### src/rtl/ws2812_serializer.sv
// ws2812_serializer: fetches pixel words over req/done and drives a WS2812 NRZ data line, double-buffered
module ws2812_serializer #(
  parameter int N_LEDS    = 64,
  parameter int W_ADDR    = 6,
  parameter int W_DATA    = 24,
  parameter int T0H_CYC   = 40,
  parameter int T1H_CYC   = 80,
  parameter int BIT_CYC   = 125,
  parameter int RESET_CYC = 6000
) (
  input  logic              clk,
  input  logic              rst,
  input  logic              enable,
  output logic              pix_req,
  output logic [W_ADDR-1:0] pix_addr,
  input  logic [W_DATA-1:0] pix_data,
  input  logic              pix_done,
  output logic              dout,
  output logic              busy,
  output logic              frame_done,
  output logic              underrun
);
  localparam int W_CYC = $clog2(BIT_CYC + 1);
  localparam int W_LAT = $clog2(RESET_CYC + 1);
  localparam int W_BIT = $clog2(W_DATA + 1);
  localparam logic [W_CYC-1:0]  CYC_LAST  = W_CYC'(BIT_CYC - 1);
  localparam logic [W_CYC-1:0]  T0H       = W_CYC'(T0H_CYC);
  localparam logic [W_CYC-1:0]  T1H       = W_CYC'(T1H_CYC);
  localparam logic [W_LAT-1:0]  LAT_LAST  = W_LAT'(RESET_CYC - 1);
  localparam logic [W_BIT-1:0]  BIT_TOP   = W_BIT'(W_DATA - 1);
  localparam logic [W_ADDR-1:0] ADDR_LAST = W_ADDR'(N_LEDS - 1);

  typedef enum logic [2:0] {IDLE, FETCH0, SHIFT, STALL, LATCH} state_t;

  state_t            state_q, state_d;
  logic [W_DATA-1:0] shreg_q, shreg_d, nbuf_q, nbuf_d;
  logic              nvalid_q, nvalid_d, req_q, req_d, und_q, und_d;
  logic [W_ADDR-1:0] addr_q, addr_d, cur_q, cur_d;
  logic [W_BIT-1:0]  bit_q, bit_d;
  logic [W_CYC-1:0]  cyc_q, cyc_d;
  logic [W_LAT-1:0]  lat_q, lat_d;
  logic              take, in_shift, bit_end, pix_end, last_pix, lat_end, load, more, start;

  assign take     = req_q & pix_done;
  assign in_shift = state_q == SHIFT;
  assign bit_end  = in_shift && cyc_q == CYC_LAST;
  assign pix_end  = bit_end && bit_q == '0;
  assign last_pix = cur_q == ADDR_LAST;
  assign lat_end  = state_q == LATCH && lat_q == LAT_LAST;
  assign more     = addr_q != ADDR_LAST;
  // The buffered word goes straight into the shifter; the request for the following pixel starts on the same edge.
  assign load     = nvalid_q && (state_q == FETCH0 || state_q == STALL || (pix_end && !last_pix));
  assign start    = ((state_q == IDLE || lat_end) && enable) || (load && more);

  always_ff @(posedge clk) begin
    if (rst) begin
      state_q  <= IDLE;
      shreg_q  <= '0;
      nbuf_q   <= '0;
      nvalid_q <= 1'b0;
      req_q    <= 1'b0;
      und_q    <= 1'b0;
      addr_q   <= '0;
      cur_q    <= '0;
      bit_q    <= '0;
      cyc_q    <= '0;
      lat_q    <= '0;
    end else begin
      state_q  <= state_d;
      shreg_q  <= shreg_d;
      nbuf_q   <= nbuf_d;
      nvalid_q <= nvalid_d;
      req_q    <= req_d;
      und_q    <= und_d;
      addr_q   <= addr_d;
      cur_q    <= cur_d;
      bit_q    <= bit_d;
      cyc_q    <= cyc_d;
      lat_q    <= lat_d;
    end
  end

  always_comb begin
    state_d = state_q;
    case (state_q)
      IDLE:    if (enable) state_d = FETCH0;
      FETCH0:  if (nvalid_q) state_d = SHIFT;
      SHIFT:   if (pix_end) state_d = last_pix ? LATCH : (nvalid_q ? SHIFT : STALL);
      STALL:   if (nvalid_q) state_d = SHIFT;
      LATCH:   if (lat_end) state_d = enable ? FETCH0 : IDLE;
      default: state_d = IDLE;
    endcase
  end

  always_comb begin
    nbuf_d   = take ? pix_data : nbuf_q;
    nvalid_d = load ? 1'b0 : (take | nvalid_q);
    shreg_d  = load ? nbuf_q : (bit_end ? shreg_q << 1 : shreg_q);
    bit_d    = load ? BIT_TOP : (bit_end ? bit_q - 1'b1 : bit_q);
    cyc_d    = (in_shift && !bit_end) ? cyc_q + 1'b1 : '0;
    cur_d    = load ? addr_q : cur_q;
    req_d    = start | (req_q & ~pix_done);
    addr_d   = lat_end ? '0 : ((load && more) ? addr_q + 1'b1 : addr_q);
    lat_d    = (state_q == LATCH && !lat_end) ? lat_q + 1'b1 : '0;
    und_d    = und_q | (state_q == STALL);
  end

  always_comb begin
    dout       = in_shift && cyc_q < (shreg_q[W_DATA-1] ? T1H : T0H);
    busy       = state_q != IDLE;
    frame_done = lat_end;
    pix_req    = req_q;
    pix_addr   = addr_q;
    underrun   = und_q;
  end
endmodule

### config.mk
export PLATFORM = ihp-sg13g2
export DESIGN_NAME = ws2812_serializer
export DESIGN_NICKNAME = d
export VERILOG_FILES = /design/src/rtl/ws2812_serializer.sv
export SDC_FILE = /design/constraint.sdc
export NUM_CORES = 1
export LEC_CHECK = 0
export BUFFER_PORTS_ARGS = -buffer_cell sg13g2_buf_2
export CAP_MARGIN = 20
export CORE_ASPECT_RATIO = 2
export CORE_UTILIZATION = 34
export DETAILED_ROUTE_END_ITERATION = 8
export HOLD_SLACK_MARGIN = 0.06
export MAX_ROUTING_LAYER = Metal4
export PLACE_DENSITY_LB_ADDON = 0.25
export SLEW_MARGIN = 20
export SYNTH_ARGS = -nofsm -noshare
export SYNTH_HDL_FRONTEND = slang
export SYNTH_SLANG_ARGS = --single-unit
### constraint.sdc
create_clock -name clk -period 2.69 [get_ports clk]
set_input_delay 0.1345 -clock clk [delete_from_list [all_inputs] [get_ports clk]]
set_output_delay 0.1345 -clock clk [all_outputs]
set_load 0.02 [all_outputs]
==> flow_metrics.tcl, run 1 <==
set metrics [dict create \
    status "complete, but fails checks" \
    failed_checks "max-fanout violations" \
    port_buffers 38 \
    whs_ps 129 \
    finalWeightedCongestion 0.604 \
    ys_seq_area_frac 0.524 \
    period_minus_slack_ps 1770 \
    io_pins 39 \
    cts_tree "built" \
    timing.hold.worst_path_depth 3 \
    placedCellCount 650 \
    via_per_inst 5.76 \
    grt_overflow 0 \
    synthDistinctLibCells 29 \
    route.antenna.remaining_nets 0 \
    clkLatencyLatePin_ps 300 \
    synth_warnings 1 \
    synth_cells 520 \
    diodes 0 \
    postCtsSetupBuffers 0 \
    grt_pass1_vias 4000 \
    reg2regPathDepth 7 \
    area_growth_pct 24.8 \
    std_cell_rows 58 \
    max_clock_freq_mhz 565 \
    tns_ps 0 \
    fin_area_mm2 0.0106 \
    fp.dieW_um 147 \
    drv_fanout 1 \
    drive_gt1_frac 0.0848 \
    grt_max_degree 17 \
    ys.flop_type "dfrbpq_1" \
    tightestPinTransition_ps 623 \
    p_leak_nw 906 \
    start_util 0.348 \
    min_path_type "primary input to flop" \
    wl_per_cell_um 22.3 \
    cts.sinks 91 \
    vias 4006 \
    ir_drop_mv 5.92 \
    placed_cell_area_mm2 0.00945 \
    drc 0 \
    cellPowerDensity_mw_per_mm2 331 \
    die_area_mm2 0.0380 \
    slew_headroom 0.751 \
    final-hold-violation-count 0 \
    end_kind "flop" \
    final_cells 696 \
    n_tap_cell 0 \
    critical_path_class "flop to flop" \
    antenna_found_initial 0 \
    clk_root_buffer_cell "buf_8" \
    mostFrequentLayoutCells "dfrbpq_1, tiehi, a21oi_1" \
    die_y_um 259 \
    fin_crit_sh 0.658 \
    nets 721 \
    rsz0062_at_grt "no" \
    start_kind "flop" \
    numCtsBuffers 17 \
    drt_wl_total_mm 15.5 \
    htreeDepth 4 \
    critPathMaxFanout 8 \
    drt-initial-drc-count 224 \
    grt_util_all_layers 0.0797 \
    clock_skew_ps 5.82 \
    synthesis.area_mm2 0.00851 \
    dpl.hpwl_mm 11.9 \
    cap_violations 0 \
    setup_viol 0 \
    grt_pass1_wl_mm 25.0 \
    ys_ff_latch 91 \
    dr.pass1.iters 4 \
    crit_arrival_ps 1940 \
    report.final.slew_viol_count 0 \
    critical_path_required_ps 2860 \
    clk_pin_slew_ps 30 \
    fin_util 0.435 \
    cts_buffer_depth 2 \
    core_area_mm2 0.0244 \
    synth.avg_cell_area_um2 16.4 \
]
registers in the layout, summed over array words and instances, names as in the netlist:
signal / cells
nvalid_q: 1
cyc_q: 7
bit_q: 5
cur_q: 6
lat_q: 13
pix_addr: 6
state_q: 3
nbuf_q: 24
pix_req: 1
underrun: 1
shreg_q: 24
path summary, 6_finish.rpt:
| kind | start | endpoint | slack, ps |
|---|---|---|---|
| setup reg to reg | cyc_q[4] | shreg_q[8] | 920 |
| hold / removal | rst | lat_q[12] | 130 |
| hold reg to reg | nbuf_q[7] | shreg_q[7] | 290 |
| setup / recovery | cyc_q[4] | shreg_q[8] | 920 |
metrics by stage:
step	power, mW	setup slack (ps)
6_report	3.52	921
5_1_grt	3.63	717
4_1_cts	3.54	907
3_5_place_dp	2.20	924
3_3_place_gp	2.19	1010
2_1_floorplan	2.12	1400
cell usage after synthesis, types with 9 or more instances:
cell      count  area, um2
a21oi_1      65        590
and4_1       26        377
buf_1        37        269
buf_2         9       81.6
dfrbpq_1     91       4460
inv_1        11       59.9
nand2_1      60        435
nand3_1      40        363
nor2_1       30        218
nor3_1       37        336
o21ai_1      41        372
xnor2_1      10        145
xor2_1       12        174
per-layer routing:
| metal | track usage | vias to the layer above | routed length [um] |
|---|---|---|---|
| Metal1 | - | 2147 | - |
| Metal2 | 0.167 | 1764 | 9590 |
| Metal3 | 0.0698 | 95 | 5380 |
| Metal4 | 0.00512 | 0 | 537 |
| Metal5 | - | - | 0 |
logic make-up (layout without fill, tap and decap cells):
family | count (synthesis) | in the layout | share of synthesized area
flops | 91 | 91 | 0.524
mux | 3 | 3 | 0.00640
buf+inv | 62 | 148 | 0.0589
other cells | 1 | 91 | 0.000853
xor+xnor | 22 | 22 | 0.0375
compound gates | 112 | 112 | 0.122
simple gates | 229 | 229 | 0.250
worst max-delay path, stage by stage (launching register included):
cell      delay (ps)
dfrbpq_1         240
nand4_1          180
nor4_1           520
buf_1            250
buf_2            150
nand3_1          110
and4_1           120
nor3_1            70
cell type report:
| cell class | count | area, um2 |
|---|---|---|
| clock inverters | 5 | 27.2 |
| flip-flops and latches | 91 | 4460 |
| multi-input cells | 366 | 3540 |
| tie cells | 91 | 660 |
| inverters | 11 | 59.9 |
| fillers | 1531 | 13800 |
| repair buffers | 115 | 1120 |
| clock buffers | 17 | 749 |
power breakdown:
part | switching [mW] | internal, mW
combinational | 0.141 | 0.113
sequential | 0.0301 | 1.92
clock | 0.416 | 0.895
total | 0.587 | 2.93
repair_timing:
item / 4_1_cts / 5_1_grt
resized for setup: 0 / 0
hold buffers: 24 / 0
hold endpoints to repair: 24 / 0
No activity file was read; power rests on OpenSTA's default activity.
==> inputs of run 2 (changes only) <==
--- a/config.mk
+++ b/config.mk
@@ -5,6 +5,7 @@
 export SDC_FILE = /design/constraint.sdc
 export NUM_CORES = 1
 export LEC_CHECK = 0
+export ABC_AREA = 1
 export BUFFER_PORTS_ARGS = -buffer_cell sg13g2_buf_2
 export CAP_MARGIN = 20
 export CORE_ASPECT_RATIO = 2
==> constraint.sdc (replaced) <==
create_clock -name clk -period 1.7 [get_ports clk]
set_input_delay 0.085 -clock clk [delete_from_list [all_inputs] [get_ports clk]]
set_output_delay 0.085 -clock clk [all_outputs]
set_load 0.02 [all_outputs]
==> flow_metrics.tcl, run 2 <==
set metrics [dict create \
    status "complete, but fails checks" \
    failed_checks "max-fanout violations" \
    tightestPinTransition_ps 332 \
    synth_top_area_frac 0.548 \
    tns_ps 0 \
    min_path_type "primary input to flop" \
    fin_util 0.440 \
    n_tap_cell 0 \
    start_util 0.347 \
    drt_wl_total_mm 13.4 \
    postCtsSetupBuffers 0 \
    wl_per_cell_um 18.8 \
    cap_violations 0 \
    area_growth_pct 27.0 \
    period_minus_slack_ps 1410 \
    rsz0062_at_grt "no" \
    vias 3597 \
    yosysTopAreaCell "dfrbpq_1" \
    route.antenna.remaining_nets 0 \
    r2r_end "shreg_q[7]" \
    synth_common_cells "dfrbpq_1, a21oi_1, inv_1" \
    synthDistinctLibCells 28 \
    min_from "pix_done" \
    report.final.slew_viol_count 0 \
    reg2reg_from "state_q[2]" \
    ys_ff_latch 91 \
    ys_seq_area_frac 0.548 \
    timing.hold.worst_path_depth 3 \
    post-synth-top-count-cell "dfrbpq_1" \
    start_kind "flop" \
    cts.sinks 91 \
    grt_max_degree 17 \
    fp.dieW_um 144 \
    cts_resized 0 \
    nets 737 \
    grt_util_all_layers 0.0735 \
    io_pins 39 \
    clk_root_buffer_cell "buf_8" \
    critPathMaxFanout 8 \
    drv_fanout 1 \
    max_clock_freq_mhz 707 \
    final_cells 712 \
    critical_path_required_ps 1860 \
    mostFrequentLayoutCells "dfrbpq_1, tiehi, a21oi_1" \
    reg_top3 "nbuf_q (24), shreg_q (24), lat_q (13)" \
    reg2reg_slack_ps 290 \
    synth_warnings 1 \
    clkLatencyLatePin_ps 300 \
    maxUsedRoutingLayer "Metal4" \
    std_cell_rows 57 \
    htreeDepth 4 \
    fin_crit_sh 0.832 \
    slew_headroom 0.868 \
    final-hold-violation-count 0 \
    dpl.hpwl_mm 10.6 \
    numCtsBuffers 17 \
    fin_ws_ps 285 \
    place_ws_ps 260 \
    wl_metal2_mm 8.13 \
    antenna_found_initial 0 \
    grt_overflow 0 \
    whs_ps 127 \
    end_kind "flop" \
    ir_drop_mv 5.43 \
    die_area_mm2 0.0366 \
    ctsHoldBuffers 27 \
    cellPowerDensity_mw_per_mm2 562 \
    dr.pass1.iters 4 \
    drive_gt1_frac 0.107 \
    setup_viol 0 \
    clock_skew_ps 5.16 \
    ys.flop_type "dfrbpq_1" \
    cpPeakStageDelay_ps 210 \
    synth_cells 524 \
    grt_pass1_wl_mm 22.2 \
    drc 0 \
    port_buffers 38 \
    cts_buffer_depth 2 \
    critical_path_class "flop to flop" \
    via_per_inst 5.05 \
    die_y_um 254 \
    core_area_mm2 0.0235 \
    cts_tree "built" \
    finalWeightedCongestion 0.607 \
    synthesis.area_mm2 0.00814 \
    crit_arrival_ps 1580 \
    metal3WireLength_mm 4.98 \
    startpoint "state_q[2]" \
    drt-initial-drc-count 158 \
    reg2regPathDepth 9 \
    crit_buf_inv 2 \
    synth.avg_cell_area_um2 15.5 \
    holdPathEnd "nbuf_q[16]" \
    slowest_stage "dfrbpq_1" \
    yosys-top-cells-area "dfrbpq_1, a21oi_1, nor2b_1, nor2_1, nor3_1" \
    path_cells "nor2_2 -> nand2_2 -> nor3_2 -> nand3_1 -> a21oi_1 -> buf_2 -> buf_1 -> nor2b_1 -> nor3_1" \
    grt_pass1_vias 3716 \
    cpLargestDelayFamily "simple AND/OR/NAND/NOR gates" \
    placedCellCount 663 \
    p_leak_nw 868 \
    diodes 0 \
    clk_pin_slew_ps 30 \
    wl_metal4_um 288 \
]
-- run 2: cells by family (layout without fill, tap and decap cells) --
group | Yosys count | in the layout | share of synthesized area
AND/OR/NAND/NOR | 224 | 224 | 0.235
AO/OA/AOI/OAI | 115 | 115 | 0.130
flip-flops | 91 | 91 | 0.548
buffers and inverters | 88 | 186 | 0.0780
XOR/XNOR | 5 | 5 | 0.00892
other | 1 | 91 | 0.000892
-- run 2: stage by stage --
| stage | power [mW] | instance area, um2 |
|---|---|---|
| 2_1_floorplan | 3.58 | 8790 |
| 3_3_place_gp | 3.72 | 9120 |
| 3_5_place_dp | 3.73 | 9120 |
| 4_1_cts | 5.86 | 10300 |
| 5_1_grt | 6.03 | 10300 |
| 6_report | 5.81 | 10300 |
-- run 2: cell type report --
| class | instances | area [um2] |
|---|---|---|
| multi-input cells | 344 | 3040 |
| fillers | 1460 | 13100 |
| inverters | 60 | 327 |
| clock buffers | 17 | 749 |
| flip-flops and latches | 91 | 4460 |
| tie cells | 91 | 660 |
| clock inverters | 5 | 27.2 |
| repair buffers | 104 | 1080 |
-- run 2: worst max path at each step --
stage | to | slack [ps] | cells after the start
final | shreg_q[7] | 290 | 9
after global routing | shreg_q[22] | 70 | 10
after CTS | shreg_q[7] | 240 | 10
after detailed placement | shreg_q[7] | 260 | 9
after global placement | shreg_q[20] | 280 | 10
after floorplan | cur_q[4] | 530 | 10
-- run 2: worst register-to-register path: cells and delay by family, from the launching register on --
kind	cells	stage delay [ps]
AOI/OAI and AO/OA	1	120
buffers and inverters	2	330
DFF	1	210
and+or+nand+nor	6	620
-- run 2: power breakdown --
group	internal (mW)	switching [mW]	total, mW
Clock	1.42	0.648	2.07
Sequential	3.14	0.0661	3.20
Combinational	0.230	0.315	0.545
Total	4.78	1.03	5.81
-- run 2: layer usage --
layer	vias to the layer above	global-route usage
Metal1	2060	-
Metal2	1492	0.146
Metal3	45	0.0716
Metal4	0	0.00412
Metal5	-	-
==> inputs of run 3 (changes only) <==
==> constraint.sdc (replaced) <==
create_clock -name clk -period 1.3 [get_ports clk]
set_input_delay 0.065 -clock clk [delete_from_list [all_inputs] [get_ports clk]]
set_output_delay 0.065 -clock clk [all_outputs]
set_load 0.02 [all_outputs]
==> flow_metrics.tcl, run 3 (synthesis results as in run 2) <==
set metrics [dict create \
    start_util 0.347 \
    clk_pin_slew_ps 30 \
    reg2regPathDepth 11 \
    wl_metal4_um 201 \
    start_kind "flop" \
    die_y_um 254 \
    crit_arrival_ps 1440 \
    fin_ws_ps 18.5 \
    place_ws_ps -31.4 \
    reg2reg_from "cyc_q[6]" \
    fillers 1440 \
    tightestPinTransition_ps 325 \
    nets 765 \
    period_minus_slack_ps 1280 \
    via_per_inst 5.11 \
    grt_pass1_vias 3921 \
    critical_path_class "flop to flop" \
    port_buffers 38 \
    critPathMaxFanout 8 \
    reg2reg_slack_ps 20 \
    n_tap_cell 0 \
    slew_headroom 0.870 \
    clock_skew_ps 7.40 \
    dpl.hpwl_mm 10.8 \
    cap_violations 0 \
    report.final.slew_viol_count 0 \
    r2r_end "shreg_q[10]" \
    mostFrequentLayoutCells "tiehi, dfrbpq_1, a21oi_1" \
    drt-initial-drc-count 131 \
    min_from "rst" \
    setup_viol 0 \
    failed_checks "max-fanout violations" \
    holdPathEnd "bit_q[4]" \
    ir_drop_mv 9.35 \
    max_clock_freq_mhz 780 \
    dr.pass1.iters 4 \
    total_power_mw 7.70 \
    fin_crit_sh 0.986 \
    wl_metal2_mm 8.42 \
    drt_wl_total_mm 13.9 \
    grt_util_all_layers 0.0755 \
    grt_max_degree 17 \
    cts.sinks 91 \
    final-hold-violation-count 0 \
    core_area_mm2 0.0235 \
    drc 0 \
    rsz0062_at_grt "yes" \
    drv_fanout 1 \
    cts_buffer_depth 2 \
    timing.hold.worst_path_depth 3 \
    io_pins 39 \
    cts_tree "built" \
    htreeDepth 4 \
    die_area_mm2 0.0366 \
    end_kind "flop" \
    cellPowerDensity_mw_per_mm2 709 \
    p_leak_nw 843 \
    status "complete, but fails checks" \
    min_path_type "primary input to flop" \
    reg_top3 "nbuf_q (24), shreg_q (24), lat_q (13)" \
    grt_overflow 0 \
    wl_per_cell_um 18.8 \
    finalWeightedCongestion 0.595 \
    clk_root_buffer_cell "buf_8" \
    critical_path_required_ps 1460 \
    final_common_cell "tiehi" \
    diodes 0 \
    vias 3779 \
    grt_pass1_wl_mm 23.0 \
    clkLatencyLatePin_ps 300 \
    fp.dieW_um 144 \
    numCtsBuffers 17 \
    area_growth_pct 33.5 \
    drive_gt1_frac 0.165 \
    antenna_found_initial 0 \
    metal3WireLength_mm 5.26 \
    std_cell_rows 57 \
    route.antenna.remaining_nets 0 \
]
==> run 3: cell types whose count changed in the layout (fill, tap and decap cells not counted), sizes merged <==
cell | before | now
buf | 94 | 123
dlygate4sd3 | 27 | 26
==> run 3: worst max path at each step <==
stage | startpoint | endpoint | slack [ps] | cells past startpoint
final | cyc_q[6] | shreg_q[10] | 20 | 11
after global routing | cyc_q[6] | shreg_q[9] | -100 | 11
after CTS | cyc_q[2] | shreg_q[9] | -2 | 9
after detailed placement | cyc_q[4] | shreg_q[9] | -30 | 10
after global placement | cyc_q[4] | shreg_q[12] | 1 | 10
after floorplan | state_q[0] | cur_q[4] | 130 | 10
==> run 3: what timing repair did <==
item | CTS | global route
hold buffers | 26 | 0
setup buffers | 3 | 14
setup endpoints to repair | 27 | 45
pin swaps | 0 | 10
resized for setup | 5 | 39
hold endpoints to repair | 25 | 0
==> run 3: critical path: stages, from the launching register on <==
cell	delay (ps)
dfrbpq_2	190
nand2_2	50
inv_1	40
nand2_2	60
nor3_2	110
nand3_1	150
buf_2	120
a21oi_2	100
buf_8	120
buf_16	80
nor2b_1	30
nor3_1	90
==> run 3: area by class of cell <==
| cell class | count | area [um2] | share of cell area |
|---|---|---|---|
| tie | 91 | 660 | 0.0608 |
| multi-input combinational | 344 | 3140 | 0.289 |
| inverter | 60 | 327 | 0.0301 |
| sequential | 91 | 4470 | 0.411 |
| clock buffer | 17 | 749 | 0.0690 |
| clock inverter | 5 | 27.2 | 0.00250 |
| timing repair buffer | 132 | 1490 | 0.137 |
==> run 3: stage by stage <==
stage / hold slack, ps / area, um2 / setup TNS [ps] / utilization / instances
4_1_cts: 78.5 / 10600 / -1.68 / 0.450 / 726
3_3_place_gp: 256 / 9320 / 0 / 0.397 / 675
3_5_place_dp: 265 / 9320 / -218 / 0.397 / 675
2_1_floorplan: 206 / 8790 / 0 / - / 614
5_1_grt: 108 / 10900 / -2750 / 0.463 / 740
6_report: 96.1 / 10900 / 0 / 0.463 / 740
==> run 3: metal layers <==
| metal | vias up | GRT usage | share of wire |
|---|---|---|---|
| Metal1 | 2120 | - | - |
| Metal2 | 1618 | 0.151 | 0.61 |
| Metal3 | 41 | 0.0750 | 0.38 |
| Metal4 | 0 | 0.000499 | 0.014 |
| Metal5 | - | - | 0 |
==> run 3: where the power goes <==
group	internal [mW]	total [mW]	switching (mW)
Clock	1.85	2.69	0.842
Combinational	0.365	0.815	0.450
Sequential	4.10	4.19	0.0901
Total	6.32	7.70	1.38
